<file path="src/rtl/instr_decode_stage.sv">
// rtl/instr_decode_stage.sv - decode pipeline stage with one-hot select, load-use bubble and HALT hold
//
// Optional feature macro: DECODE_STATS_EN
//   defined   : stat_instr / stat_bubble count accepted instructions / transferred bubbles
//   undefined : counters absent, both outputs tied to 0
//
// Ports:
//   clk, reset_n              clock, asynchronous active-low reset
//   in_valid, in_ready, instr fetch-side handshake and 32-bit instruction
//   out_valid, out_ready      execute-side handshake
//   select                    one-hot operation select (SEL_W bits)
//   rs1, rs2, rd, imm16       register indices and raw immediate
//   flush                     drop held bundle and pending bubble
//   resume                    leave HALT
//   illegal                   one-cycle pulse when an illegal opcode is accepted
//   halted                    high while in HALT
//   stat_instr, stat_bubble   statistics counters (CNT_W bits)

module instr_decode_stage #(
  parameter int SEL_W = 20,
  parameter int OPC_W = 6,
  parameter int CNT_W = 16
) (
  input  logic             clk,
  input  logic             reset_n,
  input  logic             in_valid,
  output logic             in_ready,
  input  logic [31:0]      instr,
  output logic             out_valid,
  input  logic             out_ready,
  output logic [SEL_W-1:0] select,
  output logic [4:0]       rs1,
  output logic [4:0]       rs2,
  output logic [4:0]       rd,
  output logic [15:0]      imm16,
  input  logic             flush,
  input  logic             resume,
  output logic             illegal,
  output logic             halted,
  output logic [CNT_W-1:0] stat_instr,
  output logic [CNT_W-1:0] stat_bubble
);

  localparam int OP_LOAD = 2;
  localparam int OP_NOP  = 11;
  localparam int OP_HALT = 17;

  localparam logic [OPC_W-1:0] NUM_OPS = OPC_W'(SEL_W);
  localparam logic [SEL_W-1:0] NOP_SEL = SEL_W'(1) << OP_NOP;

  typedef enum logic {ST_RUN, ST_HALT} state_t;

  state_t state_q, state_d;

  logic             bubble_pend;
  logic             ld_live_q;   // a LOAD with rd!=0 transferred last cycle and the slot emptied
  logic [4:0]       ld_rd_q;

  logic [OPC_W-1:0] opc;
  logic [4:0]       in_rs1, in_rs2, dec_rd;
  logic             legal, r_type;
  logic [SEL_W-1:0] dec_sel;
  logic             held_load, haz_on, hazard;
  logic [4:0]       haz_rd;
  logic             slot_free, base_ready, accept, take, insert_bubble, xfer;

  assign opc    = instr[31:26];
  assign in_rs1 = instr[25:21];
  assign in_rs2 = instr[20:16];
  assign legal  = (opc < NUM_OPS);

  always_comb begin
    dec_sel = '0;
    for (int i = 0; i < SEL_W; i++) begin
      dec_sel[i] = legal && (opc == OPC_W'(i));
    end
    if (!legal) begin
      dec_sel = NOP_SEL;
    end
  end

  always_comb begin
    r_type = 1'b0;
    case (opc)
      OPC_W'(0), OPC_W'(1), OPC_W'(4), OPC_W'(5),
      OPC_W'(6), OPC_W'(12), OPC_W'(18), OPC_W'(19): r_type = 1'b1;
      default: r_type = 1'b0;
    endcase
  end

  assign dec_rd = r_type ? instr[15:11] : instr[20:16];

  // The load whose result may be needed is either the bundle still in the
  // output register, or the one that left it on the previous edge.
  assign held_load = out_valid && select[OP_LOAD] && (rd != 5'd0);
  assign haz_on    = out_valid ? held_load : ld_live_q;
  assign haz_rd    = out_valid ? rd : ld_rd_q;
  assign hazard    = legal && haz_on && ((in_rs1 == haz_rd) || (in_rs2 == haz_rd));

  assign slot_free  = !out_valid || out_ready;
  assign base_ready = (state_q == ST_RUN) && !bubble_pend && slot_free;
  // A hazardous instruction is not consumed, so ready is withheld for it.
  assign in_ready      = base_ready && !hazard;
  assign accept        = in_valid && in_ready;
  assign take          = accept && !flush;
  assign insert_bubble = in_valid && base_ready && hazard && !flush;
  assign xfer          = out_valid && out_ready;

  assign halted = (state_q == ST_HALT);

  always_ff @(posedge clk or negedge reset_n) begin
    if (!reset_n) begin
      state_q <= ST_RUN;
    end else begin
      state_q <= state_d;
    end
  end

  always_comb begin
    state_d = state_q;
    case (state_q)
      ST_RUN:  if (take && (opc == OPC_W'(OP_HALT))) state_d = ST_HALT;
      ST_HALT: if (resume) state_d = ST_RUN;
      default: state_d = ST_RUN;
    endcase
  end

  always_ff @(posedge clk or negedge reset_n) begin
    if (!reset_n) begin
      out_valid   <= 1'b0;
      select      <= '0;
      rs1         <= '0;
      rs2         <= '0;
      rd          <= '0;
      imm16       <= '0;
      illegal     <= 1'b0;
      bubble_pend <= 1'b0;
      ld_live_q   <= 1'b0;
      ld_rd_q     <= '0;
    end else begin
      illegal   <= take && !legal;
      ld_live_q <= !flush && xfer && held_load;
      ld_rd_q   <= rd;
      if (flush) begin
        out_valid   <= 1'b0;
        bubble_pend <= 1'b0;
      end else if (take) begin
        out_valid <= 1'b1;
        select    <= dec_sel;
        rs1       <= in_rs1;
        rs2       <= in_rs2;
        rd        <= dec_rd;
        imm16     <= instr[15:0];
      end else if (insert_bubble) begin
        out_valid   <= 1'b1;
        bubble_pend <= 1'b1;
        select      <= NOP_SEL;
        rs1         <= '0;
        rs2         <= '0;
        rd          <= '0;
        imm16       <= '0;
      end else if (xfer) begin
        out_valid   <= 1'b0;
        bubble_pend <= 1'b0;
      end
    end
  end

`ifdef DECODE_STATS_EN
  always_ff @(posedge clk or negedge reset_n) begin
    if (!reset_n) begin
      stat_instr  <= '0;
      stat_bubble <= '0;
    end else begin
      if (take) begin
        stat_instr <= stat_instr + CNT_W'(1);
      end
      if (xfer && bubble_pend) begin
        stat_bubble <= stat_bubble + CNT_W'(1);
      end
    end
  end
`else
  assign stat_instr  = '0;
  assign stat_bubble = '0;
`endif

endmodule

</file>
<file path="config.mk">
export PLATFORM = ihp-sg13g2
export DESIGN_NAME = instr_decode_stage
export DESIGN_NICKNAME = d
export VERILOG_FILES = /design/src/rtl/instr_decode_stage.sv
export SDC_FILE = /design/constraint.sdc
export NUM_CORES = 1
export LEC_CHECK = 0
export BUFFER_PORTS_ARGS = -buffer_cell sg13g2_buf_4
export CAP_MARGIN = 5
export CELL_PAD_IN_SITES_DETAIL_PLACEMENT = 0
export CELL_PAD_IN_SITES_GLOBAL_PLACEMENT = 1
export CORE_UTILIZATION = 39
export DETAILED_ROUTE_END_ITERATION = 8
export PLACE_DENSITY = 0.94
export SLEW_MARGIN = 20
export SYNTH_ARGS = -nofsm -noshare
export SYNTH_HDL_FRONTEND = slang
export SYNTH_SLANG_ARGS = --single-unit
</file>
<file path="constraint.sdc">
create_clock -name clk -period 1.55 [get_ports clk]
set_clock_uncertainty 0.1 [all_clocks]
set_input_delay 0.0775 -clock clk [delete_from_list [all_inputs] [get_ports clk]]
set_output_delay 0.0775 -clock clk [all_outputs]
set_load 0.01 [all_outputs]
</file>
==> results of run 1 <==
==> per-layer routing <==
| metal | share of wire | wire, µm | track usage |
|---|---|---|---|
| Metal2 | 0.53 | 7390 | 0.206 |
| Metal3 | 0.44 | 6170 | 0.122 |
| Metal4 | 0.025 | 349 | 0.000388 |
| Metal5 | 0 | 0 | 0 |
==> report_power, final <==
part           internal (mW)  total [mW]  switching, mW
Combinational          0.369       0.660          0.291
Sequential              2.33        2.40         0.0711
Clock                  0.783        1.23          0.442
Total                   3.48        4.28          0.805
==> placed cells by master (no fill, tap or decap), types with 4 or more instances in the layout <==
master         instances
nand3_1               13
xnor2_1               10
buf_8                 24
nand2_1               49
buf_4                 98
nor2b_1                4
dlygate4sd3_1         40
buf_2                  7
and3_1                 4
dfrbpq_1              57
nand2_2                5
buf_1                 39
nand4_1                7
o21ai_1               53
dfrbpq_2               4
inv_1                 40
a21oi_1                4
tielo                 32
mux2_1                10
==> registers in the layout, summed over array words and instances, names as in the netlist <==
name,flops
illegal,1
ld_live_q,1
rs2,5
imm16,16
rd,5
rs1,5
bubble_pend,1
select,20
halted,1
ld_rd_q,5
out_valid,1
==> area by class of cell <==
type / count / area (µm²)
Inverter: 37 / 201
Timing Repair Buffer: 194 / 2730
Sequential cell: 61 / 3000
Clock inverter: 3 / 16.3
Multi-Input combinational cell: 185 / 1860
Tie cell: 32 / 232
Fill cell: 609 / 4910
Clock buffer: 17 / 392
==> worst min-delay path, delay by kind of cell <==
family | cells | cell delay (ns)
AOI/OAI and AO/OA | 2 | 0.20
buffers and inverters | 2 | 0.16
==> stage by stage <==
stage / setup TNS [ns] / setup WS (ns)
2_1_floorplan: 0 / 0.196
3_3_place_gp: 0 / 0.0475
3_5_place_dp: -0.00218 / -0.00218
4_1_cts: -2.32 / -0.117
5_1_grt: -6.87 / -0.320
6_report: -3.10 / -0.230
==> path summary, 6_finish.rpt <==
path                                       startpoint                     to  slack, ns  depth (start not counted)
min in group asynchronous                     reset_n  select[9]$_DFFE_PN0P_       0.23                          2
worst max-delay path            out_valid$_DFFE_PN0P_               in_ready      -0.23                          9
worst min register to register      rd[2]$_DFFE_PN0P_   ld_rd_q[2]$_DFF_PN0_       0.14                          0
worst min-delay path                        instr[29]      illegal$_DFF_PN0_       0.04                          4
worst max register to register  out_valid$_DFFE_PN0P_  select[2]$_DFFE_PN0P_      -0.16                         14
max in group asynchronous                     reset_n      rd[4]$_DFFE_PN0P_       0.59                          4
==> cell families after synthesis <==
kind of cell    after synthesis
mux                          11
xor+xnor                     10
other cells                   1
buf+inv                      85
flops                        61
compound gates               62
simple gates                102
==> repair_timing <==
action,4_1_cts,5_1_grt
pin swaps,4,12
resized for setup,15,30
hold endpoints to repair,59,0
setup buffers,18,11
hold buffers,40,0
endpoints found under the setup margin,8,55
==> flow_summary.yaml, run 1 <==
power:
  p_leak_nw: 396
  powerDensity_mw_per_mm2: 509
  peakVddDrop_mv: 9.89
  total_power_mw: 4.28
synth:
  synthTopCellsByArea: "dfrbpq_1 (55%), o21ai_1 (8.8%), nand2_1 (7.2%)"
  synth_xor_area_frac: 0.0266
  synth_cell_type_count: 26
  synth_compound_area_frac: 0.105
  synth_top_area_cell: "dfrbpq_1"
  synth_comb_area_leader: "simple AND/OR/NAND/NOR gates"
  ys_ff_latch: 61
  synth_commonest_cells: "dfrbpq_1 (61), nand2_1 (54), o21ai_1 (53)"
  yosysMostFrequentCell: "dfrbpq_1"
  yosys.area.top_type_share: 0.548
  synthesis.instances: 332
  muxShareOfSynthArea: 0.0366
  synth_ff_type: "dfrbpq_1"
  synth.avg_cell_area_um2: 16.4
  synth_area_mm2: 0.00546
  ys.warnings.count: 1
  synthSimpleGateAreaFrac: 0.165
  synth-seq-area-share: 0.548
grt:
  grt_first_pass_wirelength_mm: 20.6
  grt_usage: 0.0795
  overflow: 0
  grt_pass1_vias: 2988
  antenna_found_initial: 0
  grt_max_degree: 17
timing:
  hold_viol: 0
  setup_ws_ns: -0.230
  setup_viol: 50
  rsz0062_at_grt: "yes"
  slew_violations: 0
  holdWs_ns: 0.0379
  min_period_over_period: 1.15
  timing.fmax_mhz: 562
  drv_fanout: 1
  fin_crit_ns: 1.78
  tightest_slew_ns: 0.232
  relSlewSlack: 0.907
die:
  fp.dieW_um: 153
  die-area_mm2: 0.0235
  taps: 0
  dieHeight_um: 153
  core_mm2: 0.0133
  io-pin-count: 125
  initial_core_util: 0.409
  rows: 30
clock_network:
  cts_buffers: 17
  clockBufferDepth: 2
  cts_root_buf: "buf_4"
  cts_tree: "done"
  clock_latency_ns: 0.33
  clk_pin_slew_ns: 0.03
  cts.sink_count: 61
  htreeDepth: 4
placed_design:
  hpwl_mm: 9.92
  placed_cell_area_mm2: 0.00688
  place_inst: 445
  portBuffers: 92
  gp_congestion: 0.520
final_layout:
  final_cells: 529
  fin_nets: 566
  antennaDiodeCount: 0
  syn_to_final_growth_pct: 54.4
  final_area_mm2: 0.00843
  utilization: 0.632
  drive_gt1_frac: 0.282
routing:
  drt_first_iter_violations: 149
  drc: 0
  postRouteAntennaNets: 0
  vias: 2806
  wirelength_mm: 13.9
  routedWlPerCell_um: 26.3
  vias_per_cell: 5.30
  detail_route.first_pass.iterations: 4
worst_setup_path:
  endpoint_kind: "output port"
  critPathMaxStageDelay_ns: 0.23
  cp-start-kind: "register"
  worstPathMaxFanout: 7
  path_cells: "buf_1, mux2_2, xnor2_1, nor4_2, a22oi_1, buf_2, buf_8, and2_1, buf_4"
  critPathRequiredTime_ns: 1.37
  cp_top_family: "buffers and inverters"
  cp_num_buf_inv: 4
  worst_ep_arrival_time_ns: 1.60
  cp_slowest_cell: "dfrbpq_2"
  critPathKind: "register to output port"
outcome:
  status: "complete, but fails checks"
  violations: "max-fanout violations, negative setup slack"
hold_path:
  hp-class: "input pin to register"
run:
  timing.max_cap.violations: 0
No activity file was read; power rests on OpenSTA's default activity.
==> run 2, diff against run 1 <==
--- a/config.mk
+++ b/config.mk
@@ -5,13 +5,14 @@
 export SDC_FILE = /design/constraint.sdc
 export NUM_CORES = 1
 export LEC_CHECK = 0
+export ABC_AREA = 1
 export BUFFER_PORTS_ARGS = -buffer_cell sg13g2_buf_4
 export CAP_MARGIN = 5
 export CELL_PAD_IN_SITES_DETAIL_PLACEMENT = 0
 export CELL_PAD_IN_SITES_GLOBAL_PLACEMENT = 1
-export CORE_UTILIZATION = 39
+export CORE_UTILIZATION = 38
 export DETAILED_ROUTE_END_ITERATION = 8
-export PLACE_DENSITY = 0.94
+export PLACE_DENSITY = 0.93
 export SLEW_MARGIN = 20
 export SYNTH_ARGS = -nofsm -noshare
 export SYNTH_HDL_FRONTEND = slang
==> run 2 against run 1 <==
The run ends with max-fanout violations unresolved. Wire length fell by 5.2%. Critical endpoint unchanged. Clock-buffer cell count did not move. Largest cell class unchanged. Clock power is essentially flat. Global-route usage fell by 0.38 points. Highest routed layer unchanged. Setup slack better by 0.26 ns. Flip-flop and latch count stayed put. Final area fell by 3.9%.
==> flow_summary.yaml, run 2 <==
synth:
  synthTopCellsByArea: "dfrbpq_1 (54%), nand2_1 (11%), o21ai_1 (7.1%)"
  synthesis.instances: 363
  synth.avg_cell_area_um2: 15.2
  ys_ff_latch: 61
  synth_ff_type: "dfrbpq_1"
  synth_area_mm2: 0.00551
  yosys.area.top_type_share: 0.542
  synth_top_area_cell: "dfrbpq_1"
  yosysMostFrequentCell: "nand2_1"
  ys.warnings.count: 1
  synth-seq-area-share: 0.542
  synth_cell_type_count: 25
  synth_commonest_cells: "nand2_1 (85), dfrbpq_1 (61), inv_1 (43), o21ai_1 (43), buf_1 (38)"
timing:
  rsz0062_at_grt: "yes"
  setup_ws_ns: 0.0296
  timing.fmax_mhz: 658
  setup_tns_ns: 0
  drv_fanout: 1
  fin_crit_ns: 1.52
  slew_violations: 0
  hold_viol: 0
  relSlewSlack: 0.907
  tightest_slew_ns: 0.234
  min_period_over_period: 0.981
  setup_viol: 0
clock_network:
  cts_tree: "done"
  cts_buffers: 17
  clockBufferDepth: 2
  clock_latency_ns: 0.32
  htreeDepth: 4
  cts.sink_count: 61
  cts_root_buf: "buf_4"
  clk_pin_slew_ns: 0.03
placed_design:
  hpwl_mm: 10.4
  portBuffers: 92
  gp_congestion: 0.521
  preCtsSetupSlack_ns: -0.0219
  place_inst: 477
final_layout:
  regMostFlops: "select"
  largest_registers: "select: 20 flops, imm16: 16 flops"
  final_cells: 544
  syn_to_final_growth_pct: 46.9
  fill_cells: 734
  mostFrequentLayoutCell: "buf_4"
  multi_input_area_mm2: 0.00183
  layout_common_cells: "buf_4 (94), nand2_1 (75), dfrbpq_1 (60)"
  antennaDiodeCount: 0
  fin_nets: 581
  largest_register_ffs: 20
  drive_gt1_frac: 0.267
  regArea_mm2: 0.00299
outcome:
  violations: "max-fanout violations"
  status: "complete, but fails checks"
routing:
  drc: 0
  wl_metal2_mm: 7.11
  wirelength_mm: 13.2
  postRouteAntennaNets: 0
  vias_per_cell: 5.27
  vias: 2867
  routed-wl-metal4_um: 354
  routedWlPerCell_um: 24.2
  metal3_length_mm: 5.70
  drt_first_iter_violations: 162
  detail_route.first_pass.iterations: 4
run:
  timing.max_cap.violations: 0
worst_setup_path:
  endpoint_kind: "output port"
  worstPathMaxFanout: 8
  r2r_slack_ns: 0.05
  worst_ep_arrival_time_ns: 1.34
  cp-start-kind: "register"
  critPathKind: "register to output port"
  critPathRequiredTime_ns: 1.37
power:
  powerDensity_mw_per_mm2: 533
  total_power_mw: 4.31
  p_leak_nw: 445
  peakVddDrop_mv: 10.7
die:
  core_mm2: 0.0141
  rows: 31
  io-pin-count: 125
  initial_core_util: 0.392
  taps: 0
  dieHeight_um: 155
  die-area_mm2: 0.0242
  fp.dieW_um: 155
grt:
  grt_pass1_vias: 3003
  overflow: 0
  grt_max_degree: 17
  grt_first_pass_wirelength_mm: 20.5
  antenna_found_initial: 0
  grt_usage: 0.0757
hold_path:
  hp-class: "input pin to register"
run 2: changes by cell type in the layout (fill, tap and decap cells not counted), moves of 9 or more:
cell / delta
mux2_1: -10
nor2_1: +11
o21ai_1: -10
nand2_1: +26
xnor2_1: -9
nand2_2: +11
run 2: area by class of cell:
class | instances | share of cell area
clock buffers | 17 | 0.0484
inverters | 46 | 0.0347
repair buffers | 175 | 0.290
clock inverters | 3 | 0.00202
flip-flops and latches | 61 | 0.369
tie cells | 32 | 0.0287
multi-input cells | 210 | 0.226
run 2: cells by family after synthesis:
group	share of synthesized area
AO/OA/AOI/OAI	0.0981
XOR/XNOR	0.00263
buffers and inverters	0.134
flip-flops	0.542
other	0.00132
AND/OR/NAND/NOR	0.222
run 2: through the flow:
stage	hold slack (ns)	util	cell area, µm²
2_1_floorplan	0.0376	-	5740
5_1_grt	0.0765	0.576	8100
3_3_place_gp	0.123	0.490	6880
3_5_place_dp	0.127	0.490	6880
6_report	0.0544	0.576	8100
4_1_cts	0.0514	0.566	7960
run 2: power by group:
part	total (mW)	switching, mW	internal [mW]
registers	2.41	0.0695	2.34
clock network	1.22	0.440	0.781
logic	0.684	0.326	0.357
run 2: routing by layer:
layer | vias up | track usage | share of wire
Metal5 | - | 0 | 0
Metal4 | 0 | 0 | 0.027
Metal3 | 60 | 0.113 | 0.43
Metal2 | 1302 | 0.200 | 0.54
Metal1 | 1505 | - | -
run 2: final timing paths:
check / from / end / cells after the start
hold / removal: in_valid / rs2[4]$_DFFE_PN0P_ / 6
min in group asynchronous: reset_n / select[13]$_DFFE_PN0P_ / 2
hold reg to reg: rd[4]$_DFFE_PN0P_ / ld_rd_q[4]$_DFF_PN0_ / 0
setup reg to reg: out_valid$_DFFE_PN0P_ / select[3]$_DFFE_PN0P_ / 12
setup / recovery: out_valid$_DFFE_PN0P_ / in_ready / 10
max in group asynchronous: reset_n / rs1[2]$_DFFE_PN0P_ / 4
run 2: worst max-delay path: stages (launching register included):
cell and delay, ns:
dfrbpq_2 0.25, buf_2 0.11, nand2_2 0.04, nand2_2 0.06, xnor2_1 0.12, nor2_2 0.07
nand3_1 0.09, nand2_2 0.06, buf_2 0.09, a21oi_2 0.06, buf_4 0.09
run 2: timing repair:
item	4_1_cts	5_1_grt
pin swaps	0	4
resized for setup	2	21
setup endpoints to repair	14	32
setup buffers	1	6
hold buffers	40	0
endpoints found under the hold margin	56	0
